**src/rtl/gray_convert_arbiter.sv**
```systemverilog
// Round-robin arbiter sharing one Gray-to-binary converter among N_REQ
// requesters, with a one-entry registered result and a conversion counter.
module gray_convert_arbiter #(
    parameter int WIDTH = 4,
    parameter int N_REQ = 4,
    parameter int CNT_W = 16
) (
    input  logic                     clk,
    input  logic                     rst_n,
    input  logic [N_REQ-1:0]         req_valid,
    input  logic [N_REQ*WIDTH-1:0]   req_gray,
    output logic [N_REQ-1:0]         req_ready,
    output logic                     out_valid,
    output logic [WIDTH-1:0]         out_bin,
    output logic [$clog2(N_REQ)-1:0] out_id,
    input  logic                     out_ready,
    output logic [CNT_W-1:0]         conv_count
);

    localparam int IDW = $clog2(N_REQ);

    typedef enum logic {
        EMPTY,
        FULL
    } state_e;

    state_e           state_q;
    logic             out_valid_q;
    logic [WIDTH-1:0] out_bin_q;
    logic [IDW-1:0]   out_id_q;
    logic [IDW-1:0]   rr_ptr_q;
    logic [CNT_W-1:0] cnt_q;

    logic [N_REQ-1:0] rot;
    logic [IDW-1:0]   off;
    logic [IDW:0]     sum;
    logic [IDW-1:0]   grant;
    logic             any_v;
    logic [WIDTH-1:0] gsel;
    logic [WIDTH-1:0] bin_d;
    logic [IDW-1:0]   rr_ptr_d;
    logic             can_accept;
    logic             accept;

    function automatic logic [WIDTH-1:0] g2b(input logic [WIDTH-1:0] g);
        logic [WIDTH-1:0] b;
        b = '0;
        b[WIDTH-1] = g[WIDTH-1];
        for (int k = WIDTH - 2; k >= 0; k--) begin
            b[k] = b[k+1] ^ g[k];
        end
        return b;
    endfunction

    // Rotate so that bit 0 is the requester at rr_ptr, then find first set.
    always_comb begin
        rot   = N_REQ'({req_valid, req_valid} >> rr_ptr_q);
        off   = '0;
        any_v = 1'b0;
        for (int k = N_REQ - 1; k >= 0; k--) begin
            if (rot[k]) begin
                off   = IDW'(k);
                any_v = 1'b1;
            end
        end
        sum   = {1'b0, rr_ptr_q} + {1'b0, off};
        grant = (sum >= (IDW+1)'(N_REQ)) ? IDW'(sum - (IDW+1)'(N_REQ))
                                         : sum[IDW-1:0];
    end

    always_comb begin
        gsel = '0;
        for (int i = 0; i < N_REQ; i++) begin
            if (IDW'(i) == grant) gsel = req_gray[i*WIDTH +: WIDTH];
        end
        bin_d = g2b(gsel);
    end

    assign can_accept = (state_q == EMPTY) | out_ready;
    assign accept     = rst_n & any_v & can_accept;
    assign rr_ptr_d   = (grant == IDW'(N_REQ - 1)) ? '0 : grant + IDW'(1);

    always_comb begin
        req_ready = '0;
        for (int i = 0; i < N_REQ; i++) begin
            req_ready[i] = accept & (IDW'(i) == grant);
        end
    end

    always_ff @(posedge clk or negedge rst_n) begin
        if (!rst_n) begin
            state_q     <= EMPTY;
            out_valid_q <= 1'b0;
            out_bin_q   <= '0;
            out_id_q    <= '0;
            rr_ptr_q    <= '0;
            cnt_q       <= '0;
        end else begin
            if (accept) begin
                // A pop in the same cycle is absorbed: new result replaces old.
                state_q     <= FULL;
                out_valid_q <= 1'b1;
                out_bin_q   <= bin_d;
                out_id_q    <= grant;
                rr_ptr_q    <= rr_ptr_d;
                cnt_q       <= cnt_q + CNT_W'(1);
            end else if (state_q == FULL && out_ready) begin
                state_q     <= EMPTY;
                out_valid_q <= 1'b0;
            end
        end
    end

    assign out_valid  = out_valid_q;
    assign out_bin    = out_bin_q;
    assign out_id     = out_id_q;
    assign conv_count = cnt_q;

endmodule

```
**config.mk**
```make
export PLATFORM = asap7
export DESIGN_NAME = gray_convert_arbiter
export DESIGN_NICKNAME = d
export VERILOG_FILES = /design/src/rtl/gray_convert_arbiter.sv
export SDC_FILE = /design/constraint.sdc
export NUM_CORES = 1
export LEC_CHECK = 0
export BUFFER_PORTS_ARGS = -buffer_cell BUFx2_ASAP7_75t_R
export CORE_MARGIN = 1
export CORE_UTILIZATION = 59
export CORNER = BC
export CTS_CLUSTER_SIZE = 20
export DETAILED_ROUTE_END_ITERATION = 10
export GPL_TIMING_DRIVEN = 0
export PLACE_DENSITY = 0.87
export SLEW_MARGIN = 20
export SYNTH_ARGS = -nofsm -noshare
export SYNTH_HDL_FRONTEND = slang
export SYNTH_SLANG_ARGS = --single-unit
```
**constraint.sdc**
```tcl
# times in ps, capacitances in fF
create_clock -name clk -period 420 [get_ports clk]
set_input_delay 42 -clock clk [delete_from_list [all_inputs] [get_ports clk]]
set_output_delay 42 -clock clk [all_outputs]
set_load 1 [all_outputs]
```
---- After elaboration in Yosys (flattened, before gate mapping) ----
Index checks and enable logic that the tools add are counted.
operators by class
  eq/ne operators ......................... 4
  shift-type cells ........................ 1
  magnitude comparators ................... 1
  muxes and demuxes ....................... 16
  bitwise logic cells ..................... 11
  reductions and logical operators ........ 3
  add/subtract/negate cells ............... 4
operators by type and width
  operator                                                            number
  16-bit by 1-bit adder with 16-bit output, second input constant     1
  4-bit two-way mux                                                   4
  2-bit two-way mux                                                   6
  8-bit by 2-bit >> shifter with 4-bit output                         1
  1-bit AND                                                           6
  1-bit two-way mux                                                   6
  2-bit == test, first input constant                                 2
  2-bit by 2-bit adder with 3-bit output                              1
  3-bit >= comparator, second input constant                          1
  1-bit bitwise XOR                                                   3
  2-bit by 1-bit adder with 2-bit output, second input constant       1
  1-bit by 2-bit == test with 1-bit output, first input constant      1
  2-bit == test, second input constant                                1
  2-bit zero test                                                     1
  2-bit nonzero test                                                  1
  2-bit by 1-bit subtractor with 2-bit output, second input constant  1
  1-bit logical AND                                                   1
  1-bit NOT                                                           1
  1-bit OR                                                            1
storage, ports and cells
  output and inout port bits .............. 27
  bits in registers ....................... 25

---- Logic depth before layout (Yosys ltp) ----
Gate-level depths: netlist of run 1.
  depth in word-level cells ............... 16
  gate-level depth with buffers ........... 10
  depth with buffers taken out ............ 8

---- Worst setup path before layout of run 1 ----
Ideal clock, no wire load.
  path type ............................... reg2reg
  start point ............................. reg rr_ptr_q[0]
  end point ............................... reg out_bin_q[0] (netlist: out_bin[0])
  setup time .............................. 15.1 ps
  setup slack ............................. 155.1 ps
  data arrival time ....................... 249.8 ps
  required time ........................... 404.9 ps
  cell stages (with the launch flop) ...... 10
  period minus slack after synthesis ...... 264.9 ps
  cell sequence ........................... DFFASRHQNx1 -> NAND2x1 -> OA21x2 -> OA222x2 -> BUFx6f -> AO211x2 -> AO31x2 -> AO211x2 -> AO211x2 -> AND5x1
on the way
  cells in the longest elaborated chain, start to end .. 16
  elaborated cells on any way between the ends .. 26
RTL lines
  item                                                                                       line  RTL
  from (decl)                                                                                31    logic [IDW-1:0] rr_ptr_q;
  from (signal assigned)                                                                     105   rr_ptr_q <= rr_ptr_d;
  8-bit by 2-bit >> shifter with 4-bit output                                                57    rot = N_REQ'({req_valid, req_valid} >> rr_ptr_q);
  2-bit two-way mux (4 in series)                                                            61    if (rot[k]) begin
  2-bit by 2-bit adder with 3-bit output                                                     66    sum = {1'b0, rr_ptr_q} + {1'b0, off};
  3-bit >= comparator / 2-bit by 1-bit subtractor with 2-bit output (equally long branches)  67    grant = (sum >= (IDW+1)'(N_REQ)) ? IDW'(sum - (IDW+1)'(N_REQ))
  2-bit two-way mux                                                                          67
  2-bit zero test                                                                            74    if (IDW'(i) == grant) gsel = req_gray[i*WIDTH +: WIDTH];
  4-bit two-way mux (4 in series)                                                            74
  1-bit bitwise XOR (3 in series)                                                            50    b[k] = b[k+1] ^ g[k];
  to (signal assigned)                                                                       103   out_bin_q <= bin_d;
  to (decl)                                                                                  29    logic [WIDTH-1:0] out_bin_q;
Parallel ways exist; a longest one is shown, timed or not.
A chain may end at the register's enable or synchronous reset.

---- Worst setup path after layout of run 1 ----
Ends and elaborated chain as after synthesis.

==> results of run 1 <==
flip-flops by register name, summed over array words and instances, names as in the netlist:
signal	count
conv_count	16
out_bin	4
out_id	2
rr_ptr_q	2
out_valid	1
final cells by class:
| cell class | instances | area, sq um |
|---|---|---|
| clock buffers | 4 | 0.452 |
| well taps | 50 | 1.46 |
| multi-input cells | 135 | 15.7 |
| repair buffers | 46 | 3.35 |
| inverters | 34 | 1.52 |
| fillers | 277 | 12.1 |
| tie cells | 25 | 1.09 |
| plain buffers | 7 | 0.758 |
| flip-flops and latches | 25 | 9.48 |
worst reg2reg max path, stage by stage, from the launching register on:
cell and delay (ps):
DFFASRHQNx1 62, NAND2x1 25, OA21x2 19, OA222x2 25
BUFx6f 15, AO211x2 22, AO31x2 23, AO211x2 25
AO211x2 21, AND5x1 30
cell usage after synthesis, types with 3 or more instances:
master / number / share of area, %
OR5x1: 3 / 1.3
INVx1: 32 / 5.1
OAI21x1: 7 / 3.0
AOI211x1: 4 / 2.5
AND2x2: 8 / 2.5
AO21x1: 12 / 3.8
AND3x1: 8 / 2.5
OR2x2: 9 / 2.9
OA21x2: 10 / 3.7
AO22x1: 3 / 1.4
XNOR2x2: 11 / 6.4
OA31x2: 3 / 2.4
OR3x1: 11 / 3.5
NAND2x1: 9 / 2.9
OR4x1: 4 / 1.5
NAND3x1: 3 / 1.7
NOR2x1: 7 / 2.2
DFFASRHQNx1: 25 / 34
AO211x2: 3 / 2.5
OA211x2: 4 / 1.7
final timing paths:
check,to,from,cells after the start
worst max-delay path,out_bin[0]$_DFFE_PN0P_,rr_ptr_q[0]$_DFFE_PN0P_,9
worst min-delay path,conv_count[15]$_DFFE_PN0P_,rst_n,1
worst max register to register,out_bin[0]$_DFFE_PN0P_,rr_ptr_q[0]$_DFFE_PN0P_,9
worst min register to register,conv_count[15]$_DFFE_PN0P_,conv_count[15]$_DFFE_PN0P_,1
max in group asynchronous,conv_count[3]$_DFFE_PN0P_,rst_n,1
min in group clk,out_valid$_DFFE_PN0P_,out_ready,3
logic make-up (layout without fill, tap and decap cells):
kind of cell | after synthesis | count (layout) | synth area share, %
buffers and inverters | 41 | 91 | 8.26
flip-flops | 25 | 25 | 34.4
AO/OA/AOI/OAI | 57 | 57 | 27.5
other | 1 | 25 | 0.159
AND/OR/NAND/NOR | 66 | 66 | 22.6
XOR/XNOR | 12 | 12 | 7.04
through the flow:
| step | worst slack [ps] | cells | hold WS (ps) | total power [mW] | util, % |
|---|---|---|---|---|---|
| after floorplan | 155 | 226 | 25.1 | 0.365 | - |
| after global placement | 121 | 322 | 39.4 | 0.418 | 72.7 |
| after detailed placement | 118 | 322 | 40.3 | 0.422 | 72.7 |
| after CTS | 140 | 326 | 14.2 | 0.473 | 73.7 |
| after global routing | 133 | 326 | 12.1 | 0.489 | 73.7 |
| final | 139 | 326 | 13.5 | 0.472 | 73.7 |
power by group:
part | internal, mW | total (mW) | leakage, nW | switching, mW
Combinational | 0.141 | 0.273 | 13.9 | 0.133
Sequential | 0.123 | 0.146 | 2.98 | 0.0233
Clock | 0.0259 | 0.0523 | 0.359 | 0.0264
per-layer routing:
| metal | global-route usage (%) | wire, um |
|---|---|---|
| M4 | 2.88 | 47 |
| M5 | 3.29 | 32 |
| M3 | 17.5 | 261 |
| M7 | 0 | 0 |
| M6 | 0 | 0 |
| M2 | 17.0 | 168 |
==> results.toml, run 1 <==
[cells_and_area]
postLayoutCellArea_sq_um = 33.9
area_delta_synth_final_pct = 22.9
layout_commonest_cell = "BUFx2"
mostFrequentLayoutCells = "BUFx2 (51), INVx1 (32), DFFASRHQNx1 (25), TIEHIx1 (25), AO21x1 (12)"
insertedDiodeCount = 0
nNetsFinal = 300
drive_above_1_share_pct = 40.9

[timing]
fin_tns_setup_ps = 0
slew_violations = 0
skew_ps = 4.02
rsz0062_at_grt = "no"
worst_pin_slew_ps = 88.2
period_share_pct = 66.9
setup_viol = 0
relSlewSlack_pct = 72.4
fmax_mhz = 3560
final_hold_viol_count = 0
period_needed_ps = 281

[clock_tree]
cts-buffers-inserted = 3
cts_max_level = 1
clockBufferDepth = 2
clk_latency_ps = 37
root_buffer = "BUFx2"
post-cts-setup-buffers = 0
cts.sink_count = 25
clk_pin_slew_worst_paths_ps = 29
post_cts_hold_buffer_count = 0
tritoncts = "built"
cts.repair.resized = 0

[setup_path]
crit_path_cell_trace = "NAND2x1 > OA21x2 > OA222x2 > BUFx6f > AO211x2 > AO31x2 > AO211x2 > AO211x2 > AND5x1"
cp.required_ps = 444
cp_top_family = "compound AO/OA/AOI/OAI gates"
crit_path_end_kind = "register"
cp-start-kind = "register"
max_stage_delay_ps = 62
path_buf_inv = 1
cpMostUsedCell = "AO211x2"
critPathArrivalTime_ps = 305
critPathSlowestCell = "DFFASRHQNx1"
ff2ff_setup_slack_ps = 139
critical_path_class = "reg2reg"
cp_max_fo = 7

[routing]
vias_per_cell = 6.48
first_pass_iters = 4
drt_iter0_drc = 25
post_drt_wl_per_cell_um = 1.56
drc_errors = 0
ant_nets = 0
vias = 2113
wl_um = 509

[outcome]
status = "complete, no violations"

[floorplanning]
num_rows = 25
die_h_um = 8.83
dieWidth_um = 8.83
io_pins = 50
dieArea_sq_um = 78.0
initial_core_util_pct = 60.0
coreArea_sq_um = 45.9

[synthesis]
async_flop_share_pct = 100
yosys.cell_types.count = 40
yosys_warnings = 1
synth.avg_cell_area_sq_um = 0.136
synth_area_sq_um = 27.5
ys.flop_type = "DFFASRHQNx1"
netlist_instances = 202
ys_ff_latch = 25
ys_seq_area_share_pct = 34.4

[flow_run]
drv_cap = 0

[hold_path]
holdCritPathClass = "in2async"

[place]
routabilityCongestion = 0.525
dpl_cell_area_sq_um = 33.4
portBuffers = 46
hpwl_um = 425

[global_route]
grt_pass1_wl_um = 857
grt_max_degree = 29
overflow = 0
grt_usage_pct = 8.36
first_global_vias = 2031

[power]
p_leak_nw = 17.3
p_per_area_mw_per_mm2 = 13900
peakVddDrop_mv = 3.25
(Power assumes the default switching activity.)
==> run 2: changes to the inputs <==
--- a/config.mk
+++ b/config.mk
@@ -7,12 +7,12 @@
 export LEC_CHECK = 0
 export BUFFER_PORTS_ARGS = -buffer_cell BUFx2_ASAP7_75t_R
 export CORE_MARGIN = 1
-export CORE_UTILIZATION = 59
+export CORE_UTILIZATION = 55
 export CORNER = BC
 export CTS_CLUSTER_SIZE = 20
 export DETAILED_ROUTE_END_ITERATION = 10
 export GPL_TIMING_DRIVEN = 0
-export PLACE_DENSITY = 0.87
+export PLACE_DENSITY = 0.82
 export SLEW_MARGIN = 20
 export SYNTH_ARGS = -nofsm -noshare
 export SYNTH_HDL_FRONTEND = slang
==> constraint.sdc (replaced) <==
# times in ps, capacitances in fF
create_clock -name clk -period 260 [get_ports clk]
set_input_delay 26 -clock clk [delete_from_list [all_inputs] [get_ports clk]]
set_output_delay 26 -clock clk [all_outputs]
set_load 1 [all_outputs]
==> run 2 against run 1 <==
Register-to-register slack worse by 140 ps. Critical path type unchanged. Core utilization grew 0.75 points. Final cell count grew 4.0%. Cell area rose by 4.2%. Highest routed layer unchanged. Worst hold slack lost 12 ps. The flow now finishes with violations (negative setup slack). Worst setup slack worse by 140 ps. Largest power group unchanged. Clock power increased by 24%. Clock skew grew 0.57 ps.
==> results.toml, run 2 (same netlist as run 1, synthesis figures left out) <==
[power]
p_comb_share_pct = 62.0
sw_frac_of_total_pct = 39.4
p_seq_share_pct = 29.8
p_switching_mw = 0.312
clkPwrFrac_pct = 8.2
p_leak_nw = 18.8
peakVddDrop_mv = 4.92
p_per_area_mw_per_mm2 = 22400
p_int_mw = 0.480

[timing]
setup_viol = 1
slew_violations = 0
final_hold_viol_count = 0
period_share_pct = 101
setup_ws_ps = -2.44
period_needed_ps = 262
worst_pin_slew_ps = 88.8
rsz0062_at_grt = "yes"
fmax_mhz = 3810
skew_ps = 4.59
relSlewSlack_pct = 72.2

[global_route]
grt_max_degree = 29
grt_usage_pct = 8.54
grt_pass1_wl_um = 895
overflow = 0
first_global_vias = 2103

[clock_tree]
clockBufferDepth = 2
tritoncts = "built"
cts_max_level = 1
root_buffer = "BUFx2"
clk_pin_slew_worst_paths_ps = 31
cts.sink_count = 25
cts-buffers-inserted = 3
clk_latency_ps = 38

[place]
portBuffers = 46
routabilityCongestion = 0.528
dp_worst_setup_slack_ps = -25.9
dpl_cell_area_sq_um = 33.4
hpwl_um = 434

[setup_path]
max_stage_delay_ps = 61
cp_top_family = "compound AO/OA/AOI/OAI gates"
critPathSlowestCell = "DFFASRHQNx1"
critPathArrivalTime_ps = 287
critical_path_class = "reg2reg"
path_buf_inv = 0
cp.required_ps = 285
crit_path_end_kind = "register"
crit_path_cell_trace = "NAND2x1 > OA21x2 > OA222x2 > AO211x2 > AO31x2 > OA211x2 > OR5x1 > AND5x1"
cp_max_fo = 5
cp-start-kind = "register"

[cells_and_area]
largest_register_ffs = 16
insertedDiodeCount = 0
nNetsFinal = 313
layout_commonest_cell = "BUFx2"
postLayoutCellArea_sq_um = 35.3
mostFrequentLayoutCells = "BUFx2 (52), INVx1 (30), DFFASRHQNx1 (25), TIEHIx1 (25), BUFx3 (12)"
drive_above_1_share_pct = 46.0
area_delta_synth_final_pct = 28.1

[floorplanning]
dieWidth_um = 9.08
dieArea_sq_um = 82.4
die_h_um = 9.08
num_rows = 25
coreArea_sq_um = 47.4
initial_core_util_pct = 58.1
io_pins = 50

[routing]
vias = 2177
drc_errors = 0
ant_nets = 0
vias_per_cell = 6.42
drt_iter0_drc = 16
wl_m3_um = 272
route.m4.wl_um = 41
wl_m2_um = 192
post_drt_wl_per_cell_um = 1.60
wl_um = 541
first_pass_iters = 3

[flow_run]
drv_cap = 0

[outcome]
status = "finished, violations left"
violations = "negative setup slack"

[hold_path]
holdCritPathClass = "in2reg"
## run 2: cell count changes in the layout (fill, tap and decap cells not counted), sizes merged
cell / previous run / this run
INV: 34 / 35
BUF: 57 / 69
## run 2: worst register-to-register path: stages, from the launching register on
cell         delay [ps]
DFFASRHQNx1          61
NAND2x1              24
OA21x2               19
OA222x2              28
AO211x2              22
AO31x2               22
OA211x2              25
OR5x1                18
AND5x1               31
## run 2: power groups by stage
stage | Clock [mW] | Sequential (mW) | Combinational [mW]
5_1_grt | 0.0688 | 0.239 | 0.511
3_5_place_dp | 0 | 0.240 | 0.441
6_report | 0.0648 | 0.236 | 0.491
4_1_cts | 0.0653 | 0.234 | 0.475
3_3_place_gp | 0 | 0.240 | 0.437
2_1_floorplan | 0 | 0.236 | 0.354
## run 2: stage by stage
stage / TNS, ps / total power, mW / utilization [%] / std cells / hold WS [ps]
after floorplan: 0 / 0.590 / - / 226 / 9.10
after global placement: -53.4 / 0.677 / 70.5 / 322 / 39.3
after detailed placement: -57.4 / 0.681 / 70.5 / 322 / 42.0
after CTS: -6.22 / 0.774 / 73.1 / 334 / 1.95
after global routing: -10.4 / 0.819 / 74.5 / 339 / 1.16
final: -2.44 / 0.791 / 74.5 / 339 / 1.94
## run 2: routing by layer
metal | up-vias | GRT usage (%) | part of all wire, %
M6 | 0 | 0 | 0
M4 | 34 | 2.22 | 7.6
M3 | 114 | 17.7 | 50
M7 | - | 0 | 0
M5 | 0 | 3.30 | 6.3
M2 | 1181 | 18.3 | 35
M1 | 848 | - | -
## run 2: what timing repair did
| action | CTS | global route |
|---|---|---|
| pin swaps | 6 | 20 |
| resized for setup | 5 | 7 |
| endpoints found under the hold margin | 25 | 0 |
| hold buffers | 1 | 0 |
| setup buffers | 7 | 6 |
| endpoints found under the setup margin | 4 | 5 |
## run 2: final timing paths
| check | to | slack, ps | cells after the start | start |
|---|---|---|---|---|
| max | out_bin[0]$_DFFE_PN0P_ | -2 | 8 | rr_ptr_q[0]$_DFFE_PN0P_ |
| min | out_valid$_DFFE_PN0P_ | 2 | 3 | out_ready |
| max reg2reg | out_bin[0]$_DFFE_PN0P_ | -2 | 8 | rr_ptr_q[0]$_DFFE_PN0P_ |
| min reg2reg | conv_count[15]$_DFFE_PN0P_ | 41 | 1 | conv_count[15]$_DFFE_PN0P_ |
| max in group asynchronous | out_bin[2]$_DFFE_PN0P_ | 231 | 2 | rst_n |
| min in group asynchronous | conv_count[14]$_DFFE_PN0P_ | 7 | 2 | rst_n |
## run 2: cell type report
cell class,count,area [sq um]
tie cells,25,1.09
plain buffers,6,0.671
flip-flops and latches,25,9.48
multi-input cells,135,16.1
clock buffers,3,0.219
repair buffers,60,4.62
fillers,272,12.1
inverters,34,1.55
clock inverters,1,0.0875
well taps,50,1.46
==> run 3: changes to the inputs <==
--- a/config.mk
+++ b/config.mk
@@ -6,13 +6,15 @@
 export NUM_CORES = 1
 export LEC_CHECK = 0
 export BUFFER_PORTS_ARGS = -buffer_cell BUFx2_ASAP7_75t_R
+export CELL_PAD_IN_SITES_DETAIL_PLACEMENT = 1
+export CELL_PAD_IN_SITES_GLOBAL_PLACEMENT = 2
 export CORE_MARGIN = 1
-export CORE_UTILIZATION = 55
+export CORE_UTILIZATION = 35
 export CORNER = BC
 export CTS_CLUSTER_SIZE = 20
 export DETAILED_ROUTE_END_ITERATION = 10
 export GPL_TIMING_DRIVEN = 0
-export PLACE_DENSITY = 0.82
+export PLACE_DENSITY_LB_ADDON = 0.1
 export SLEW_MARGIN = 20
 export SYNTH_ARGS = -nofsm -noshare
 export SYNTH_HDL_FRONTEND = slang
==> run 3 against run 2 <==
The run still ends with negative setup slack unresolved. Register-to-register slack is essentially flat. Clock power shrank 0.8%. Core utilization shrank 28 points. Routed wire length grew 8.5%. Clock skew shrank 0.95 ps. Non-clock buffer count grew 2. Fmax shrank 0.12%. Sequential cell count is the same. Sequential power shrank 2%. Worst hold slack gained 0.64 ps. Largest cell class unchanged. Largest power group unchanged. Highest routed layer unchanged.
==> results.toml, run 3 (same netlist as run 1, synthesis figures left out) <==
[outcome]
status = "finished, violations left"
violations = "negative setup slack"

[floorplanning]
num_rows = 32
dieWidth_um = 10.9
die_h_um = 10.9
io_pins = 50
dieArea_sq_um = 118
initial_core_util_pct = 36.2
coreArea_sq_um = 76.0

[place]
portBuffers = 46
routabilityCongestion = 0.517
dp_worst_setup_slack_ps = -30.5
hpwl_um = 469

[routing]
first_pass_iters = 3
ant_nets = 0
vias = 2126
vias_per_cell = 5.99
drc_errors = 0
wl_um = 587
drt_iter0_drc = 31
post_drt_wl_per_cell_um = 1.65

[cells_and_area]
utilization_pct = 46.7
drive_above_1_share_pct = 44.7
area_delta_synth_final_pct = 29.0
fillCellCount = 539
mostFrequentLayoutCells = "BUFx2 (53), INVx1 (32), DFFASRHQNx1 (25), TIEHIx1 (25), BUFx3 (14)"
insertedDiodeCount = 0
largest_register_ffs = 16
nNetsFinal = 315
layout_commonest_cell = "BUFx2"

[timing]
slew_violations = 0
skew_ps = 3.64
rsz0062_at_grt = "yes"
period_needed_ps = 263
period_share_pct = 101
setup_viol = 1
whs_ps = 2.58
setup_ws_ps = -2.75
final_hold_viol_count = 0
relSlewSlack_pct = 70.4
fmax_mhz = 3810
worst_pin_slew_ps = 94.8

[setup_path]
rr_endpoint = "out_bin[0]$_DFFE_PN0P_"
crit_path_end_kind = "register"
cp.required_ps = 284
ff2ff_setup_slack_ps = -3
ff2ff_path_depth = 9
critPathArrivalTime_ps = 287
cp_max_fo = 7
cp-start-kind = "register"
critical_path_class = "reg2reg"
crit-reg2reg-launch = "rr_ptr_q[0]$_DFFE_PN0P_"

[clock_tree]
cts_max_level = 1
clk_latency_ps = 37
tritoncts = "built"
clockBufferDepth = 2
cts-buffers-inserted = 3
cts.sink_count = 25
root_buffer = "BUFx2"
clk_pin_slew_worst_paths_ps = 31

[global_route]
grt_usage_pct = 6.06
overflow = 0
grt_pass1_wl_um = 963
grt_max_degree = 29
first_global_vias = 2082

[hold_path]
min_path_cells = 3
holdCritPathClass = "in2reg"
hold-path-endpoint = "out_valid$_DFFE_PN0P_"
hp-start = "out_ready"

[power]
power_mw = 0.786
p_per_area_mw_per_mm2 = 22100
peakVddDrop_mv = 3.26
p_leak_nw = 18.5

[flow_run]
drv_cap = 0
## run 3: how the worst max path moves through the flow
stage / startpoint / endpoint / cells after the start
after floorplan: rr_ptr_q[0]$_DFFE_PN0P_ / out_bin[0]$_DFFE_PN0P_ / 9
after global placement: rst_n / conv_count[15]$_DFFE_PN0P_ / 8
after global routing: rr_ptr_q[0]$_DFFE_PN0P_ / out_bin[0]$_DFFE_PN0P_ / 8
after CTS: rr_ptr_q[0]$_DFFE_PN0P_ / out_bin[0]$_DFFE_PN0P_ / 9
after detailed placement: rst_n / conv_count[15]$_DFFE_PN0P_ / 8
final: rr_ptr_q[0]$_DFFE_PN0P_ / out_bin[0]$_DFFE_PN0P_ / 9
## run 3: final cells by class
class | count | area (sq um) | area share [%]
buffer | 7 | 0.816 | 2.30
clock buffer | 4 | 0.292 | 0.821
inverter | 34 | 1.52 | 4.27
multi-input combinational | 135 | 15.8 | 44.5
sequential | 25 | 9.48 | 26.7
tap | 64 | 1.87 | 5.25
tie | 25 | 1.09 | 3.08
timing repair buffer | 61 | 4.65 | 13.1
## run 3: critical path: stages (launching register included)
cell	delay [ps]
DFFASRHQNx1	54
NAND2x1	20
OA21x2	18
OA222x2	26
BUFx6f	15
AO211x2	22
AO31x2	22
OA211x2	25
OR5x1	17
AND5x1	29
## run 3: repair_timing
action | CTS | global route
setup endpoints to repair | 4 | 3
pin swaps | 4 | 3
hold buffers | 1 | 0
resized for setup | 3 | 0
hold endpoints to repair | 10 | 0
setup buffers | 6 | 8
## run 3: power breakdown
group | total [mW] | leakage [nW] | switching (mW) | internal (mW)
combinational | 0.490 | 15.3 | 0.229 | 0.262
sequential | 0.232 | 2.98 | 0.0328 | 0.199
clock | 0.0643 | 0.174 | 0.0436 | 0.0207
## run 3: metrics by stage
step | TNS [ps] | instances | area (sq um)
floorplan | 0 | 226 | 28.6
global placement | -71.2 | 336 | 33.8
detailed placement | -76.0 | 336 | 33.8
CTS | -3.46 | 347 | 34.8
global route | -8.24 | 355 | 35.5
finish | -2.75 | 355 | 35.5
## run 3: layer usage
layer | wire [um] | track usage [%] | vias to the layer above
M1 | - | - | 852
M2 | 259 | 14.2 | 1164
M3 | 276 | 12.0 | 83
M4 | 34 | 2.17 | 27
M5 | 16 | 1.08 | 0
M6 | 0 | 0 | 0
M7 | 0 | 0 | -
